Note: the PDK is modified. The flow below ran on IHP SG13G2 with a modified .lib file, in which the cells' delays, pin capacitances and power were randomly rescaled. The results are therefore not those of the original IHP SG13G2. The other PDK files (.lef, .gds, wire RC) are unchanged.

$ cat config.mk
export PLATFORM = ihp-sg13g2
export DESIGN_NAME = d5m_axis_packer
export DESIGN_NICKNAME = d
export VERILOG_FILES = /design/src/rtl/d5m_axis_packer.sv
export SDC_FILE = /design/constraint.sdc
export NUM_CORES = 1
export LEC_CHECK = 0
export BUFFER_PORTS_ARGS = -buffer_cell sg13g2_buf_2
export CAP_MARGIN = 20
export CORE_ASPECT_RATIO = 0.5
export CORE_UTILIZATION = 33
export DETAILED_ROUTE_END_ITERATION = 10
export GPL_TIMING_DRIVEN = 0
export LIB_FILES = /design/modified/sg13g2_stdcell_typ_1p20V_25C.lib
export PLACE_DENSITY = 0.54
export SLEW_MARGIN = 5
export SYNTH_ARGS = -nofsm -noshare
export SYNTH_HDL_FRONTEND = slang
export SYNTH_SLANG_ARGS = --single-unit
$ cat constraint.sdc
create_clock -name clk -period 11.45 [get_ports clk]
set_clock_uncertainty 0.15 [all_clocks]
set_input_delay 2.8625 -clock clk [delete_from_list [all_inputs] [get_ports clk]]
set_output_delay 2.8625 -clock clk [all_outputs]
set_load 0.01 [all_outputs]
$ cat src/rtl/d5m_axis_packer.sv
// d5m_axis_packer: D5M pixel port to AXI4-Stream bridge.
// Packs PIXELS_PER_BEAT pixels per beat (first pixel in the LSBs), flags
// start-of-frame on tuser and end-of-line on tlast, and buffers beats in a
// FIFO_DEPTH-entry FIFO with sticky overflow and a completed-frame counter.
// Optional line/frame geometry checking is built when the macro
// D5M_AXIS_PACKER_GEOM_CHECK_EN is defined; otherwise width_err/height_err
// are tied low.
module d5m_axis_packer #(
    parameter int unsigned DATA_WIDTH      = 24,
    parameter int unsigned PIXELS_PER_BEAT = 2,
    parameter int unsigned FIFO_DEPTH      = 16,
    parameter int unsigned IMG_WIDTH       = 1920,
    parameter int unsigned IMG_HEIGHT      = 1080
) (
    input  logic                                  clk,
    input  logic                                  reset,
    input  logic                                  ifval,
    input  logic                                  ilval,
    input  logic [DATA_WIDTH-1:0]                 idata,
    input  logic                                  m_axis_tready,
    output logic                                  m_axis_tvalid,
    output logic [DATA_WIDTH*PIXELS_PER_BEAT-1:0] m_axis_tdata,
    output logic [PIXELS_PER_BEAT-1:0]            m_axis_tkeep,
    output logic                                  m_axis_tuser,
    output logic                                  m_axis_tlast,
    output logic                                  overflow,
    output logic [15:0]                           frame_count,
    output logic                                  width_err,
    output logic                                  height_err
);

    localparam int unsigned BEAT_W  = DATA_WIDTH * PIXELS_PER_BEAT;
    localparam int unsigned CNT_W   = $clog2(PIXELS_PER_BEAT + 1);
    localparam int unsigned AW      = $clog2(FIFO_DEPTH);
    localparam int unsigned FCNT_W  = AW + 1;
    localparam int unsigned ENTRY_W = BEAT_W + PIXELS_PER_BEAT + 2;
    localparam int unsigned FC_W    = 16;

    typedef enum logic [1:0] {
        WAIT_SOF = 2'd0,
        ACTIVE   = 2'd1,
        FLUSH    = 2'd2
    } state_t;

    state_t state_q, state_d;

    logic                  ifval_prev_q, ilval_prev_q;
    logic [BEAT_W-1:0]     asm_data_q, asm_data_d;
    logic [CNT_W-1:0]      asm_cnt_q, asm_cnt_d;
    logic [BEAT_W-1:0]     hold_data_q, hold_data_d;
    logic                  hold_valid_q, hold_valid_d;
    logic                  sof_pending_q, sof_pending_d;
    logic                  overflow_q, overflow_d;
    logic [FC_W-1:0]       frame_count_q, frame_count_d;

    logic [ENTRY_W-1:0]    mem_q [FIFO_DEPTH];
    logic [AW-1:0]         rd_ptr_q, rd_ptr_d, wr_ptr_q, wr_ptr_d;
    logic [FCNT_W-1:0]     fifo_cnt_q, fifo_cnt_d;
    logic                  out_valid_q, out_valid_d;
    logic [ENTRY_W-1:0]    out_entry_q, out_entry_d;

    logic                  if_rise, if_fall, il_fall;
    logic                  frame_start, frame_end, line_end, accept;
    logic                  push, pop, fifo_full, wr_en;
    logic [BEAT_W-1:0]     push_data;
    logic [PIXELS_PER_BEAT-1:0] push_keep;
    logic                  push_user, push_last;
    logic [ENTRY_W-1:0]    push_entry;

    // Frame/line edge detection and event decode.
    always_comb begin
        if_rise     = ifval & ~ifval_prev_q;
        if_fall     = ~ifval & ifval_prev_q;
        il_fall     = ~ilval & ilval_prev_q;
        frame_start = if_rise && (state_q != ACTIVE);
        frame_end   = if_fall && (state_q != WAIT_SOF);
        line_end    = (state_q == ACTIVE) && (il_fall || if_fall);
        accept      = (state_q == ACTIVE) && !line_end && ifval && ilval;
    end

    // Packing FSM: next state, assembly/hold registers and push requests.
    always_comb begin
        state_d       = state_q;
        asm_data_d    = asm_data_q;
        asm_cnt_d     = asm_cnt_q;
        hold_data_d   = hold_data_q;
        hold_valid_d  = hold_valid_q;
        sof_pending_d = sof_pending_q;
        overflow_d    = overflow_q;
        frame_count_d = frame_count_q;
        push          = 1'b0;
        push_data     = '0;
        push_keep     = '0;
        push_last     = 1'b0;

        case (state_q)
            WAIT_SOF: begin
                if (frame_start) begin
                    state_d = ACTIVE;
                end
            end
            ACTIVE: begin
                if (line_end) begin
                    if (hold_valid_q) begin
                        push         = 1'b1;
                        push_data    = hold_data_q;
                        push_keep    = '1;
                        push_last    = (asm_cnt_q == '0);
                        hold_valid_d = 1'b0;
                    end
                    if (asm_cnt_q != '0) begin
                        state_d = FLUSH;
                    end else if (if_fall) begin
                        state_d = WAIT_SOF;
                    end
                end else if (accept) begin
                    if (hold_valid_q) begin
                        push         = 1'b1;
                        push_data    = hold_data_q;
                        push_keep    = '1;
                        hold_valid_d = 1'b0;
                    end
                    for (int i = 0; i < int'(PIXELS_PER_BEAT); i++) begin
                        if (asm_cnt_q == CNT_W'(i)) begin
                            asm_data_d[i*DATA_WIDTH +: DATA_WIDTH] = idata;
                        end
                    end
                    if (asm_cnt_q == CNT_W'(PIXELS_PER_BEAT - 1)) begin
                        hold_data_d  = asm_data_d;
                        hold_valid_d = 1'b1;
                        asm_data_d   = '0;
                        asm_cnt_d    = '0;
                    end else begin
                        asm_cnt_d = asm_cnt_q + CNT_W'(1);
                    end
                end
            end
            FLUSH: begin
                push      = 1'b1;
                push_data = asm_data_q;
                push_last = 1'b1;
                for (int i = 0; i < int'(PIXELS_PER_BEAT); i++) begin
                    push_keep[i] = (CNT_W'(i) < asm_cnt_q);
                end
                asm_data_d = '0;
                asm_cnt_d  = '0;
                state_d    = ifval ? ACTIVE : WAIT_SOF;
            end
            default: begin
                state_d = WAIT_SOF;
            end
        endcase

        push_user = sof_pending_q;
        if (push) begin
            sof_pending_d = 1'b0;
        end
        if (frame_start) begin
            sof_pending_d = 1'b1;
        end

        if (frame_end) begin
            frame_count_d = frame_count_q + FC_W'(1);
        end

        if (push && fifo_full && !pop) begin
            overflow_d = 1'b1;
        end else if (frame_start) begin
            overflow_d = 1'b0;
        end
    end

    // FIFO pointers and the registered output stage (one cycle behind writes).
    always_comb begin
        pop         = out_valid_q && m_axis_tready;
        fifo_full   = (fifo_cnt_q == FCNT_W'(FIFO_DEPTH));
        wr_en       = push && (!fifo_full || pop);
        push_entry  = {push_user, push_last, push_keep, push_data};
        rd_ptr_d    = rd_ptr_q + AW'(pop);
        wr_ptr_d    = wr_ptr_q + AW'(wr_en);
        fifo_cnt_d  = fifo_cnt_q + FCNT_W'(wr_en) - FCNT_W'(pop);
        out_valid_d = ((fifo_cnt_q - FCNT_W'(pop)) != '0);
        out_entry_d = out_valid_d ? mem_q[rd_ptr_d] : '0;
    end

    // Beat storage; contents are only observed through the valid-gated output.
    always_ff @(posedge clk) begin
        if (wr_en) begin
            mem_q[wr_ptr_q] <= push_entry;
        end
    end

    // State registers. ifval history resets high so a frame in progress at
    // reset release is not mistaken for a new start of frame.
    always_ff @(posedge clk or posedge reset) begin
        if (reset) begin
            state_q       <= WAIT_SOF;
            ifval_prev_q  <= 1'b1;
            ilval_prev_q  <= 1'b0;
            asm_data_q    <= '0;
            asm_cnt_q     <= '0;
            hold_data_q   <= '0;
            hold_valid_q  <= 1'b0;
            sof_pending_q <= 1'b0;
            overflow_q    <= 1'b0;
            frame_count_q <= '0;
            rd_ptr_q      <= '0;
            wr_ptr_q      <= '0;
            fifo_cnt_q    <= '0;
            out_valid_q   <= 1'b0;
            out_entry_q   <= '0;
        end else begin
            state_q       <= state_d;
            ifval_prev_q  <= ifval;
            ilval_prev_q  <= ilval;
            asm_data_q    <= asm_data_d;
            asm_cnt_q     <= asm_cnt_d;
            hold_data_q   <= hold_data_d;
            hold_valid_q  <= hold_valid_d;
            sof_pending_q <= sof_pending_d;
            overflow_q    <= overflow_d;
            frame_count_q <= frame_count_d;
            rd_ptr_q      <= rd_ptr_d;
            wr_ptr_q      <= wr_ptr_d;
            fifo_cnt_q    <= fifo_cnt_d;
            out_valid_q   <= out_valid_d;
            out_entry_q   <= out_entry_d;
        end
    end

    assign m_axis_tvalid = out_valid_q;
    assign m_axis_tdata  = out_entry_q[BEAT_W-1:0];
    assign m_axis_tkeep  = out_entry_q[BEAT_W +: PIXELS_PER_BEAT];
    assign m_axis_tlast  = out_entry_q[ENTRY_W-2];
    assign m_axis_tuser  = out_entry_q[ENTRY_W-1];
    assign overflow      = overflow_q;
    assign frame_count   = frame_count_q;

`ifdef D5M_AXIS_PACKER_GEOM_CHECK_EN
    localparam int unsigned GEOM_W = 16;

    logic [GEOM_W-1:0] line_px_q, line_px_d;
    logic [GEOM_W-1:0] line_cnt_q, line_cnt_d;
    logic              width_err_q, width_err_d;
    logic              height_err_q, height_err_d;

    // Per-line pixel count and per-frame line count against the expected geometry.
    always_comb begin
        line_px_d    = line_px_q;
        line_cnt_d   = line_cnt_q;
        width_err_d  = width_err_q;
        height_err_d = height_err_q;

        if (line_end) begin
            if (line_px_q != '0) begin
                if (line_px_q != GEOM_W'(IMG_WIDTH)) begin
                    width_err_d = 1'b1;
                end
                line_cnt_d = line_cnt_q + GEOM_W'(1);
            end
            line_px_d = '0;
        end else if (accept) begin
            line_px_d = line_px_q + GEOM_W'(1);
        end

        if (frame_end) begin
            if (line_cnt_d != GEOM_W'(IMG_HEIGHT)) begin
                height_err_d = 1'b1;
            end
            line_cnt_d = '0;
            line_px_d  = '0;
        end

        if (frame_start) begin
            line_px_d    = '0;
            line_cnt_d   = '0;
            width_err_d  = 1'b0;
            height_err_d = 1'b0;
        end
    end

    // Geometry counter and sticky error registers.
    always_ff @(posedge clk or posedge reset) begin
        if (reset) begin
            line_px_q    <= '0;
            line_cnt_q   <= '0;
            width_err_q  <= 1'b0;
            height_err_q <= 1'b0;
        end else begin
            line_px_q    <= line_px_d;
            line_cnt_q   <= line_cnt_d;
            width_err_q  <= width_err_d;
            height_err_q <= height_err_d;
        end
    end

    assign width_err  = width_err_q;
    assign height_err = height_err_q;
`else
    logic unused_geom_params;

    assign unused_geom_params = (IMG_WIDTH != 0) ^ (IMG_HEIGHT != 0);
    assign width_err          = 1'b0;
    assign height_err         = 1'b0;
`endif

endmodule

$ cat ihp-sg13g2_excerpts/config.mk
# Excerpt of ihp-sg13g2/config.mk
# The design's config.mk overrides what is set with ?=.
export DONT_USE_CELLS += \
sg13g2_lgcp_1 \
sg13g2_sighold \
sg13g2_slgcp_1 \
sg13g2_dfrbp_2
export MIN_ROUTING_LAYER    ?= Metal2
export MAX_ROUTING_LAYER    ?= Metal5
$ cat ihp-sg13g2_excerpts/tech.lef
# Excerpt of ihp-sg13g2/lef/sg13g2_tech.lef
LAYER Metal2
  TYPE ROUTING ;
  DIRECTION VERTICAL ;
  PITCH 0.48 ;
  WIDTH 0.20 ;
END Metal2
LAYER Metal3
  TYPE ROUTING ;
  DIRECTION HORIZONTAL ;
  PITCH 0.42 ;
  WIDTH 0.20 ;
END Metal3
LAYER Metal4
  TYPE ROUTING ;
  DIRECTION VERTICAL ;
  PITCH 0.48 ;
  WIDTH 0.20 ;
END Metal4
LAYER Metal5
  TYPE ROUTING ;
  DIRECTION HORIZONTAL ;
  PITCH 0.42 ;
  WIDTH 0.20 ;
END Metal5
# Excerpt of ihp-sg13g2/lef/sg13g2_stdcell.lef
SITE CoreSite
  CLASS CORE ;
  SIZE 0.48 BY 3.78 ;
END CoreSite
$ cat ihp-sg13g2_excerpts/setRC.tcl
# Excerpt of ihp-sg13g2/setRC.tcl
# Resistance in kohm and capacitance in pF, per um of wire. Final timing uses extracted values instead.
set_layer_rc -layer Metal2 -resistance 2.53519E-03 -capacitance 1.69121E-04
set_layer_rc -layer Metal3 -resistance 1.54329E-03 -capacitance 1.82832E-04
set_layer_rc -layer Metal4 -resistance 6.31424E-04 -capacitance 1.66454E-04
set_layer_rc -layer Metal5 -resistance 6.84051E-04 -capacitance 8.57431E-05
set_wire_rc -signal -resistance 2.07259E-03 -capacitance 1.73072E-04
set_wire_rc -clock -resistance 2.48603E-03 -capacitance 1.44812E-04
$ cat ihp-sg13g2_excerpts/modified/cells.lib
/* modified .lib: these are not the original PDK's values */
/* An excerpt, not the whole library; the values are the modified ones that the flow read. It holds,
   for a selection of cell families, the type with the most total area after synthesis. It also
   covers part of the worst setup path after synthesis. Delay tables are given for some arcs of that
   path, cut to the rows and columns near its slews and loads. Where several tables fit an arc's
   edges, the slowest sets its delay; tables that set no delay on this path are left out. The other
   tables are samples, cut to their first index points. Everything else is left out. */
/* /design/modified/sg13g2_stdcell_typ_1p20V_25C.lib (modified) */
library (sg13g2_stdcell_typ_1p20V_25C) {
  delay_model : table_lookup;
  capacitive_load_unit (1,pf);
  leakage_power_unit : "1pW";
  time_unit : "1ns";
  voltage_unit : "1V";
  nom_voltage : 1.2;
  power_lut_template (POWER_7x7ds1) {
    variable_1 : input_transition_time;
    variable_2 : total_output_net_capacitance;
  }
  lu_table_template (TIMING_DELAY_7x7ds1) {
    variable_1 : input_net_transition;
    variable_2 : total_output_net_capacitance;
  }
  power_lut_template (passive_POWER_7x1ds1) {
    variable_1 : input_transition_time;
  }
  cell (sg13g2_a21oi_1) {
    area : 9.072;
    cell_leakage_power : 146.531;
    pin (Y) {
      direction : "output";
      function : "!((A1*A2)+B1)";
      internal_power () {
        related_pin : "B1";
        rise_power (POWER_7x7ds1) {
          index_1 ("0.0186, 0.0966");
          index_2 ("0.001, 0.0234, 0.039");
          values ( \
            "0.00266778, 0.00320006, 0.00315096", \
            "0.00259707, 0.00290401, 0.00296115" \
          );
        }
      }
    }
    pin (A1) {
      direction : "input";
      capacitance : 0.0036167;
    }
    pin (A2) {
      direction : "input";
      capacitance : 0.00365939;
    }
    pin (B1) {
      direction : "input";
      capacitance : 0.00345395;
    }
  }
  cell (sg13g2_a22oi_1) {
    area : 10.8486;
    pin (Y) {
      direction : "output";
      function : "!((A1*A2)+(B1*B2))";
      timing () {
        related_pin : "B2";
        timing_sense : negative_unate;
        timing_type : combinational;
        when : "(A1 * !A2)";
        cell_rise (TIMING_DELAY_7x7ds1) {
          index_1 ("0.0186, 0.0966, 0.174");
          index_2 ("0.001, 0.0234");
          values ( \
            "0.0435004, 0.16135", \
            "0.0682793, 0.192821", \
            "0.0840161, 0.222828" \
          );
        }
      }
    }
    pin (A1) {
      direction : "input";
      capacitance : 0.00372433;
    }
    pin (A2) {
      direction : "input";
      capacitance : 0.00371483;
    }
    pin (B1) {
      direction : "input";
      capacitance : 0.00364544;
    }
    pin (B2) {
      direction : "input";
      capacitance : 0.00361847;
    }
  }
  cell (sg13g2_and2_1) {
    area : 9.072;
    cell_leakage_power : 187.15;
    pin (X) {
      direction : "output";
      function : "(A*B)";
    }
    pin (A) {
      direction : "input";
      capacitance : 0.00266969;
    }
    pin (B) {
      direction : "input";
      capacitance : 0.00266293;
    }
  }
  cell (sg13g2_and4_1) {
    area : 14.5152;
    pin (X) {
      direction : "output";
      function : "(A*B*C*D)";
      timing () {
        related_pin : "D";
        timing_sense : positive_unate;
        timing_type : combinational;
        cell_rise (TIMING_DELAY_7x7ds1) {
          index_1 ("0.0186, 0.0966, 0.174");
          index_2 ("0.001, 0.0234, 0.039");
          values ( \
            "0.0768179, 0.122383, 0.147423", \
            "0.0921905, 0.137966, 0.162936", \
            "0.103481, 0.149832, 0.174796" \
          );
        }
      }
    }
    pin (A) {
      direction : "input";
      capacitance : 0.00248826;
    }
    pin (B) {
      direction : "input";
      capacitance : 0.00262058;
    }
    pin (C) {
      direction : "input";
      capacitance : 0.00261575;
    }
    pin (D) {
      direction : "input";
      capacitance : 0.00262411;
    }
  }
  cell (sg13g2_buf_1) {
    area : 7.2576;
    cell_leakage_power : 104.801;
    pin (X) {
      direction : "output";
      function : "A";
    }
    pin (A) {
      direction : "input";
      capacitance : 0.00201442;
    }
  }
  cell (sg13g2_buf_2) {
    area : 9.072;
    pin (X) {
      direction : "output";
      function : "A";
      timing () {
        related_pin : "A";
        timing_sense : positive_unate;
        timing_type : combinational;
        cell_rise (TIMING_DELAY_7x7ds1) {
          index_1 ("0.0186, 0.0966");
          index_2 ("0.001, 0.0468, 0.078");
          values ( \
            "0.0330803, 0.0744592, 0.100281", \
            "0.05517, 0.0971866, 0.12298" \
          );
        }
      }
    }
    pin (A) {
      direction : "input";
      capacitance : 0.00233114;
    }
  }
  cell (sg13g2_dfrbpq_1) {
    area : 48.9888;
    cell_leakage_power : 403.308;
    pin (Q) {
      direction : "output";
      function : "IQ";
      timing () {
        related_pin : "CLK";
        timing_sense : non_unate;
        timing_type : rising_edge;
        cell_rise (TIMING_DELAY_7x7ds1) {
          index_1 ("0.0186, 0.0966, 0.174");
          index_2 ("0.001, 0.0234");
          values ( \
            "0.121923, 0.172814", \
            "0.151229, 0.202568", \
            "0.171251, 0.222495" \
          );
        }
      }
    }
    pin (CLK) {
      direction : "input";
      capacitance : 0.00276968;
      internal_power () {
        rise_power (passive_POWER_7x1ds1) {
          index_1 ("0.0186, 0.0966");
          values ( \
            "0.00740136, 0.00714254" \
          );
        }
      }
    }
    pin (D) {
      direction : "input";
      capacitance : 0.00141962;
    }
    pin (RESET_B) {
      direction : "input";
      capacitance : 0.00508666;
    }
    ff (IQ,IQN) {
      clear : "RESET_B'";
      clocked_on : "CLK";
      next_state : "D";
    }
  }
  cell (sg13g2_inv_1) {
    area : 5.4432;
    cell_leakage_power : 90.7246;
    pin (Y) {
      direction : "output";
      function : "!(A)";
      timing () {
        related_pin : "A";
        timing_sense : negative_unate;
        timing_type : combinational;
        cell_rise (TIMING_DELAY_7x7ds1) {
          index_1 ("0.0186, 0.0966");
          index_2 ("0.001, 0.0234");
          values ( \
            "0.0211816, 0.0874438", \
            "0.0410284, 0.1312" \
          );
        }
      }
    }
    pin (A) {
      direction : "input";
      capacitance : 0.00352696;
    }
  }
  cell (sg13g2_mux2_1) {
    area : 18.144;
    cell_leakage_power : 224.168;
    pin (X) {
      direction : "output";
      function : "(!S*A0)+(S*A1)";
      internal_power () {
        related_pin : "S";
        rise_power (POWER_7x7ds1) {
          index_1 ("0.0186, 0.0966, 0.174");
          index_2 ("0.001, 0.0234");
          values ( \
            "0.00726142, 0.0075659", \
            "0.00718834, 0.00747738", \
            "0.00716338, 0.00739578" \
          );
        }
      }
    }
    pin (A0) {
      direction : "input";
      capacitance : 0.00294738;
    }
    pin (A1) {
      direction : "input";
      capacitance : 0.00305769;
    }
    pin (S) {
      direction : "input";
      capacitance : 0.00535333;
    }
  }
  cell (sg13g2_mux4_1) {
    area : 38.1024;
    pin (X) {
      direction : "output";
      function : "(A0*(!S0*!S1))+(A1*(S0*!S1))+(A2*(!S0*S1))+(A3*(S0*S1))";
      timing () {
        related_pin : "S0";
        timing_sense : negative_unate;
        timing_type : combinational;
        when : "(A2 * !A3 * S1)";
        cell_fall (TIMING_DELAY_7x7ds1) {
          index_1 ("0.0186, 0.0966");
          index_2 ("0.001, 0.0234");
          values ( \
            "0.202628, 0.28681", \
            "0.243805, 0.32784" \
          );
        }
      }
    }
    pin (A0) {
      direction : "input";
      capacitance : 0.00294934;
    }
    pin (A1) {
      direction : "input";
      capacitance : 0.00292532;
    }
    pin (A2) {
      direction : "input";
      capacitance : 0.00294791;
    }
    pin (A3) {
      direction : "input";
      capacitance : 0.00301338;
    }
    pin (S0) {
      direction : "input";
      capacitance : 0.00874371;
    }
    pin (S1) {
      direction : "input";
      capacitance : 0.00531913;
    }
  }
  cell (sg13g2_nand2_1) {
    area : 7.2576;
    cell_leakage_power : 138.93;
    pin (Y) {
      direction : "output";
      function : "!(A*B)";
      timing () {
        related_pin : "A";
        timing_sense : negative_unate;
        timing_type : combinational;
        cell_fall (TIMING_DELAY_7x7ds1) {
          index_1 ("0.0186, 0.0966");
          index_2 ("0.001, 0.0234");
          values ( \
            "0.0274359, 0.112969", \
            "0.0481674, 0.150695" \
          );
        }
      }
    }
    pin (A) {
      direction : "input";
      capacitance : 0.00337654;
    }
    pin (B) {
      direction : "input";
      capacitance : 0.0034844;
    }
  }
  cell (sg13g2_nor2_1) {
    area : 7.2576;
    cell_leakage_power : 99.5082;
    pin (Y) {
      direction : "output";
      function : "!(A+B)";
      timing () {
        related_pin : "A";
        timing_sense : negative_unate;
        timing_type : combinational;
        cell_rise (TIMING_DELAY_7x7ds1) {
          index_1 ("0.0186, 0.0966, 0.174");
          index_2 ("0.001, 0.0234, 0.039");
          values ( \
            "0.0369142, 0.152167, 0.231172", \
            "0.0577373, 0.179555, 0.258826", \
            "0.0690518, 0.203452, 0.283735" \
          );
        }
      }
    }
    pin (A) {
      direction : "input";
      capacitance : 0.00374004;
    }
    pin (B) {
      direction : "input";
      capacitance : 0.00359044;
    }
  }
  cell (sg13g2_o21ai_1) {
    area : 9.072;
    cell_leakage_power : 170.964;
    pin (Y) {
      direction : "output";
      function : "!((A1+A2)*B1)";
      timing () {
        related_pin : "A1";
        timing_sense : negative_unate;
        timing_type : combinational;
        cell_rise (TIMING_DELAY_7x7ds1) {
          index_1 ("0.0186, 0.0966");
          index_2 ("0.001, 0.0234");
          values ( \
            "0.0655047, 0.219154", \
            "0.0934413, 0.250911" \
          );
        }
      }
    }
    pin (A1) {
      direction : "input";
      capacitance : 0.00330412;
    }
    pin (A2) {
      direction : "input";
      capacitance : 0.00327379;
    }
    pin (B1) {
      direction : "input";
      capacitance : 0.00314544;
    }
  }
  cell (sg13g2_or2_1) {
    area : 9.072;
    cell_leakage_power : 163.151;
    pin (X) {
      direction : "output";
      function : "(A+B)";
      timing () {
        related_pin : "A";
        timing_sense : positive_unate;
        timing_type : combinational;
        cell_rise (TIMING_DELAY_7x7ds1) {
          index_1 ("0.0186, 0.0966, 0.174");
          index_2 ("0.001, 0.0234");
          values ( \
            "0.0445297, 0.0966494", \
            "0.073889, 0.126422", \
            "0.0928226, 0.146043" \
          );
        }
      }
    }
    pin (A) {
      direction : "input";
      capacitance : 0.00308594;
    }
    pin (B) {
      direction : "input";
      capacitance : 0.0028714;
    }
  }
  cell (sg13g2_tiehi) {
    area : 7.2576;
    cell_leakage_power : 68.518;
    pin (L_HI) {
      direction : "output";
      function : "1";
    }
  }
  cell (sg13g2_xnor2_1) {
    area : 14.5152;
    cell_leakage_power : 268.778;
    pin (Y) {
      direction : "output";
      function : "!(A^B)";
      timing () {
        related_pin : "B";
        timing_sense : positive_unate;
        timing_type : combinational;
        when : "A";
        cell_rise (TIMING_DELAY_7x7ds1) {
          index_1 ("0.0186, 0.0966, 0.174");
          index_2 ("0.001, 0.0234");
          values ( \
            "0.0381203, 0.0755418", \
            "0.0561854, 0.0944507", \
            "0.0681402, 0.106906" \
          );
        }
      }
    }
    pin (A) {
      direction : "input";
      capacitance : 0.00652128;
    }
    pin (B) {
      direction : "input";
      capacitance : 0.00590244;
    }
  }
}
Results with the modified .lib:
# --- Word level (Yosys, flattened, before mapping) ---
# Memory sizes are Yosys's and may differ from the RTL's.
# Cells that the tools add are included.
word_totals:
  wordCells: 111
  inputBits: 29
  memories: 1
  ff_bits: 187
  output_inout_bits: 72
  ram_bits: 832
memory_table:
  columns: ["memory", "words", "word_bits", "read_ports", "rd_clocked_by_memory_dff", "write_ports", "line", "rtl"]
  rows:
  - ["mem_q", 16, 52, 1, 0, 1, "56", "logic [ENTRY_W-1:0] mem_q [FIFO_DEPTH];"]
op_classes:
  n_eq_ne: 10
  muxes: 41
  magnitude_cmp: 2
  bitwise: 7
  addsub: 7
  n_reduce_logical: 28
ops:
  columns: ["cell", "count"]
  rows:
  - ["48-bit 2-to-1 mux", 6]
  - ["48-bit case mux with 2 select lines", 2]
  - ["52-bit 2-to-1 mux", 1]
  - ["24-bit 2-to-1 mux", 2]
  - ["2-bit 2-to-1 mux", 10]
  - ["16-bit by 1-bit adder with 16-bit output, second input constant", 1]
  - ["1-bit 2-to-1 mux", 15]
  - ["2-bit nonzero test", 6]
  - ["1-bit logical AND", 10]
  - ["5-bit by 1-bit subtractor with 5-bit output", 2]
  - ["4-bit by 1-bit adder with 4-bit output", 2]
  - ["2-bit != test, second input constant", 4]
  - ["2-bit case mux with 2 select lines", 2]
  - ["2-bit case mux with 3 select lines", 1]
  - ["3-bit AND reduction", 2]
  - ["5-bit by 1-bit adder with 5-bit output", 1]
  - ["5-bit == test, second input constant", 1]
  - ["5-bit nonzero test", 1]
  - ["2-bit by 1-bit == test with 1-bit output, second input constant", 2]
  - ["2-bit logical NOT", 2]
  - ["1-bit by 2-bit < comparator with 1-bit output, first input constant", 2]
  - ["1-bit NOT", 4]
  - ["1-bit case mux with 2 select lines", 2]
  - ["4-bit AND reduction", 1]
  - ["other kinds (8)", 13]

# --- Longest topological paths before layout ---
logic_depth:
  depth_word: 14
  mapped_depth: 13
  ltp_nobuf: 6

# --- Worst setup path after synthesis ---
# No wires, ideal clock.
synth_path:
  path_type: "input to register"
  startpoint: "in m_axis_tready"
  endpoint: "reg out_entry_q[10]"
  path_buffers: 7
  required_ns: 11.206
  setup_slack_ns: 7.424
  path_stages: 12
  setup_time_ns: 0.094
  arrival_time_ns: 3.782
  cell_sequence: "buf_2 > and4_1 > buf_2 > xnor2_1 > buf_2 > buf_2 > buf_4 > buf_2 > buf_4 > mux4_1 > a22oi_1 > nand2_1"
synth_between:
  elab_chain_len: 4
  elab_cells_between_ends: 6
  cone_classes: "2 x add/sub; 1 x mux; 2 x reduce/logical; 1 x memory"
synth_lines:
  columns: ["element", "line", "rtl"]
  rows:
  - ["start, declared", "20", "input logic m_axis_tready,"]
  - ["1-bit logical AND (*)", "175", "pop = out_valid_q && m_axis_tready;"]
  - ["4-bit by 1-bit adder with 4-bit output or 5-bit by 1-bit subtractor with 5-bit output (tied branches)", "179, 182", null]
  - ["memory 16 x 52 bit or 5-bit nonzero test (tied branches)", null, null]
  - ["52-bit 2-to-1 mux (*)", "183", "out_entry_d = out_valid_d ? mem_q[rd_ptr_d] : '0;"]
  - ["via out_entry_d[10]", "60", "logic [ENTRY_W-1:0] out_entry_q, out_entry_d;"]
  - ["end signal, assigned", "227", "out_entry_q <= out_entry_d;"]
  - ["end, declared", "60", null]
# Mark *: on every way through the listed nets, which the timed path passes. The rest lies on a longest branch.
# A chain may end at the register's enable or synchronous reset.

# --- Final worst setup path ---
layout_path:
  startpoint: "in m_axis_tready"
  endpoint: "reg out_entry_q[39]"
# The elaborated chain is that of the path after synthesis.

# --- Cells and area after synthesis, for the excerpt's cell types ---
synth_cell_usage:
  columns: ["cell", "count", "total_area_um2"]
  rows:
  - ["dfrbpq_1", 1019, 49919.6]
  - ["mux2_1", 674, 12229.1]
  - ["mux4_1", 109, 4153.2]
  - ["a21oi_1", 269, 2440.4]
  - ["o21ai_1", 268, 2431.3]
  - ["inv_1", 438, 2384.1]
  - ["nand2_1", 283, 2053.9]
  - ["buf_1", 232, 1683.8]
  - ["nor2_1", 232, 1683.8]
  - ["buf_2", 124, 1124.9]
  - ["a22oi_1", 82, 889.6]
  - ["and2_1", 77, 698.5]
  - ["xnor2_1", 23, 333.8]
  - ["and4_1", 3, 43.5]
  - ["or2_1", 2, 18.1]
  - ["tiehi", 1, 7.3]
  - ["other types (18)", 285, 4989.6]
  - ["all cells", 4121, 87084.5]

# --- Worst setup path after synthesis, arc by arc ---
# No wires, ideal clock.
synth_launch:
  path_type: "input to register"
  port_arrival_ns: 2.8625
synth_path_arcs:
  columns: ["cell", "arc", "edges", "in_slew_ns", "load_pF", "cell_delay_ns", "t_out_ns"]
  rows:
  - ["buf_2", "A -> X", "rise -> rise", 0.0000, 0.0237, 0.0482, 2.9107]
  - ["and4_1", "D -> X", "rise -> rise", 0.0346, 0.0024, 0.0828, 2.9935]
  - ["buf_2", "A -> X", "rise -> rise", 0.0202, 0.0169, 0.0479, 3.0414]
  - ["xnor2_1", "B -> Y", "rise -> rise", 0.0271, 0.0024, 0.0424, 3.0837]
  - ["buf_2", "A -> X", "rise -> rise", 0.0297, 0.0132, 0.0473, 3.1310]
  - ["buf_2", "A -> X", "rise -> rise", 0.0231, 0.0177, 0.0494, 3.1804]
  - ["buf_4", "A -> X", "rise -> rise", 0.0280, 0.0510, 0.0689, 3.2494]
  - ["buf_2", "A -> X", "rise -> rise", 0.0394, 0.0484, 0.0819, 3.3312]
  - ["buf_4", "A -> X", "rise -> rise", 0.0634, 0.1042, 0.1054, 3.4366]
  - ["mux4_1", "S0 -> X", "rise -> fall", 0.0695, 0.0035, 0.2390, 3.6756]
  - ["a22oi_1", "B2 -> Y", "fall -> rise", 0.0418, 0.0034, 0.0638, 3.7395]
  - ["nand2_1", "A -> Y", "rise -> fall", 0.0685, 0.0014, 0.0426, 3.7820]
synth_capture:
  arrival_time_ns: 3.7820
  required_ns: 11.2058
  setup_slack_ns: 7.4238

Results with the modified .lib:
==> results.sh <==
export IMPL_drt_iter0_markers=1895
export IMPL_fin_area_um2=104000
export IMPL_fmax_mhz=202
export IMPL_postCtsSetupBuffers=0
export IMPL_synth_seq_cells=1019
export IMPL_worst_slack_ns=6.50
export IMPL_vias=34136
export IMPL_drv_fanout=1
export IMPL_r2r_cells=14
export IMPL_layout_commonest_cell="dfrbpq_1"
export IMPL_crit_slowest_cell="mux4_1"
export IMPL_ctsResizeCount=0
export IMPL_ys_seq_area_share_pct=57.3
export IMPL_placed_cell_area_um2=96400
export IMPL_clk_latency_ns=0.24
export IMPL_core_area_um2=261000
export IMPL_synth_distinct_cells=34
export IMPL_drive_gt1_share_pct=8.33
export IMPL_die_area_um2=303000
export IMPL_via_per_inst=6.15
export IMPL_setup_viol=0
export IMPL_status="complete, but fails checks"
export IMPL_r2r_start="m_axis_tvalid"
export IMPL_cts_hold_buf=0
export IMPL_cp_common_cell="buf_2"
export IMPL_antenna_found_initial=0
export IMPL_synth_top_cell_area_share_pct=57.3
export IMPL_grt_pass1_vias=35555
export IMPL_max_stage_delay_ns=0.33
export IMPL_r2r_setup_slack_ns=9.00
export IMPL_synth_area_leaders="dfrbpq_1, mux2_1, mux4_1"
export IMPL_dieWidth_um=762
export IMPL_ios=101
export IMPL_grt_pass1_wl_mm=323
export IMPL_crit_chain="buf_2 > and4_1 > buf_2 > xnor2_1 > buf_2 > buf_2 > buf_4 > buf_1 > buf_2 > buf_4 > buf_1 > mux4_1 > a22oi_1 > nand2_1"
export IMPL_powerDensity_nw_per_um2=87.6
export IMPL_gp_congestion=0.442
export IMPL_ant_nets=0
export IMPL_pre_cts_ws_ns=6.27
export IMPL_holdCritStartpoint="asm_data_q[37]"
export IMPL_final_util_pct=40.1
export IMPL_synth_warning_count=1
export IMPL_clock_sinks=1019
export IMPL_finalHoldViolCount=0
export IMPL_wire_per_inst_um=41.9
export IMPL_required_ns=11.41
export IMPL_dp_hpwl_mm=185
export IMPL_root_buffer="buf_16"
export IMPL_synthToLayoutAreaGrowth_pct=19.9
export IMPL_leakage_nw=12000
export IMPL_grt_usage_pct=9.69
export IMPL_finalMaxSlewViolations=0
export IMPL_synth_area_um2=87100
export IMPL_ir_drop_uv=1730
export IMPL_nets=5585
export IMPL_endpoint_kind="flip-flop"
export IMPL_routed_wl_mm=233
export IMPL_drv_cap=0
export IMPL_die_h_um=398
export IMPL_rows=95
export IMPL_drc=0
export IMPL_cts_tree="done"
export IMPL_syn_area_per_cell_um2=21.1
export IMPL_period_share_pct=43.2
export IMPL_reg2reg_to="out_entry_q[39]"
export IMPL_grt_ovfl_total=0
export IMPL_start_util_pct=33.4
export IMPL_cts_htree_levels=5
export IMPL_clkSlewWorstSetupHoldPaths_ns=0.01
export IMPL_port_buffers=96
export IMPL_cp_start_kind="input pin"
export IMPL_hp_class="flip-flop to flip-flop"
export IMPL_setup_tns_ns=0
export IMPL_taps=0
export IMPL_rsz0062_at_grt="no"
export IMPL_grt_max_degree=17
export IMPL_numCtsBuffers=177
export IMPL_cp_max_fo=8
export IMPL_cp_arrival_ns=4.91
export IMPL_criticalPathCategory="input pin to flip-flop"
export IMPL_holdPathEnd="asm_data_q[37]"
export IMPL_min_path_cells=1
export IMPL_layout_common_cells="dfrbpq_1, tiehi, mux2_1"
export IMPL_fin_crit_ns=4.95
export IMPL_violations="max-fanout violations"
export IMPL_diodes=0
export IMPL_clock_path_buffers=4
export IMPL_yosysTopAreaCell="dfrbpq_1"
export IMPL_tightest_slew_ns=0.388
export IMPL_firstDrtPassIters=5
export IMPL_synthesis_instances=4121
export IMPL_relSlewSlack_pct=84.5
[worst max path at each step]
stage / startpoint / end / slack, ns / depth (start not counted)
finish: m_axis_tready / out_entry_q[39] / 6.50 / 14
floorplan: reset / asm_cnt_q[0] / 5.13 / 1
global placement: reset / out_entry_q[35] / 2.93 / 2
CTS: m_axis_tready / out_entry_q[39] / 6.61 / 14
global route: m_axis_tready / out_entry_q[39] / 6.54 / 14
detailed placement: m_axis_tready / out_entry_q[39] / 6.27 / 14
[cell usage after synthesis (all sizes together)]
library cell,instances
dfrbpq,1019
mux2,674
inv,438
buf,418
nand2,284
a21oi,269
o21ai,268
nor2,232
a221oi,112
mux4,109
a22oi,82
and2,77
a21o,51
xnor2,23
nand3,16
xor2,7
nand2b,6
nand4,6
nor2b,6
and3,5
nand3b,5
nor3,4
and4,3
nor4,3
or2,2
tiehi,1
tielo,1
[worst max-delay path, delay by kind of cell]
kind / cells / cell delay (ns)
multiplexers: 1 / 0.33
buffers and inverters: 9 / 1.27
AO/OA/AOI/OAI: 1 / 0.08
XOR/XNOR: 1 / 0.10
AND/OR/NAND/NOR: 2 / 0.23
[sequential cells by signal (all words and copies together) (netlist names)]
| signal | count |
|---|---|
| ilval_prev_q | 1 |
| push_user | 1 |
| hold_valid_q | 1 |
| state_q | 2 |
| out_entry_q | 52 |
| m_axis_tvalid | 1 |
| overflow | 1 |
| hold_data_q | 48 |
| rd_ptr_q | 4 |
| fifo_cnt_q | 5 |
| wr_ptr_q | 4 |
| asm_data_q | 48 |
| frame_count | 16 |
| ifval_prev_q | 1 |
| asm_cnt_q | 2 |
| mem_q | 832 |
[kinds of logic after synthesis]
logic type | Yosys count | share of synthesized area [%]
AOI/OAI and AO/OA | 782 | 9.23
xor gates and xnor gates | 30 | 0.500
buffers and inverters | 856 | 8.33
DFF | 1019 | 57.3
muxes | 783 | 18.8
other | 2 | 0.0167
and+or+nand+nor | 649 | 5.79
[where the power goes]
| group | switching (mW) | internal (mW) | total (mW) |
|---|---|---|---|
| Clock | 1.11 | 1.54 | 2.66 |
| Sequential | 0.154 | 3.60 | 3.75 |
| Combinational | 1.66 | 1.08 | 2.73 |
| Total | 2.92 | 6.22 | 9.15 |
[cell type report]
class / count / area (um2)
Fill cell: 15513 / 156000
Sequential cell: 1019 / 49900
Multi-Input combinational cell: 2244 / 29900
Clock buffer: 178 / 8070
Tie cell: 834 / 6050
Buffer: 418 / 4870
Timing Repair Buffer: 424 / 3250
Inverter: 438 / 2380
[metrics by stage]
| step | power [mW] | hold WS (ns) | instances |
|---|---|---|---|
| 6_report | 9.15 | 0.0392 | 5555 |
| 5_1_grt | 9.49 | 0.0442 | 5555 |
| 4_1_cts | 9.14 | 0.0399 | 5555 |
| 3_5_place_dp | 6.49 | 0.0366 | 5377 |
| 3_3_place_gp | 6.32 | 0.0368 | 5049 |
| 2_1_floorplan | 5.42 | 0.0311 | 4953 |
[metal layers]
metal / track usage [%] / wire (um) / part of all wire (%) / vias to the layer above
Metal1: - / - / - / 16977
Metal4: 0.607 / 8070 / 3.5 / 20
Metal2: 21.5 / 113000 / 48 / 16332
Metal5: 0.0743 / 551 / 0.24 / -
Metal3: 17.0 / 111000 / 48 / 807
(Power assumes the default switching activity.)
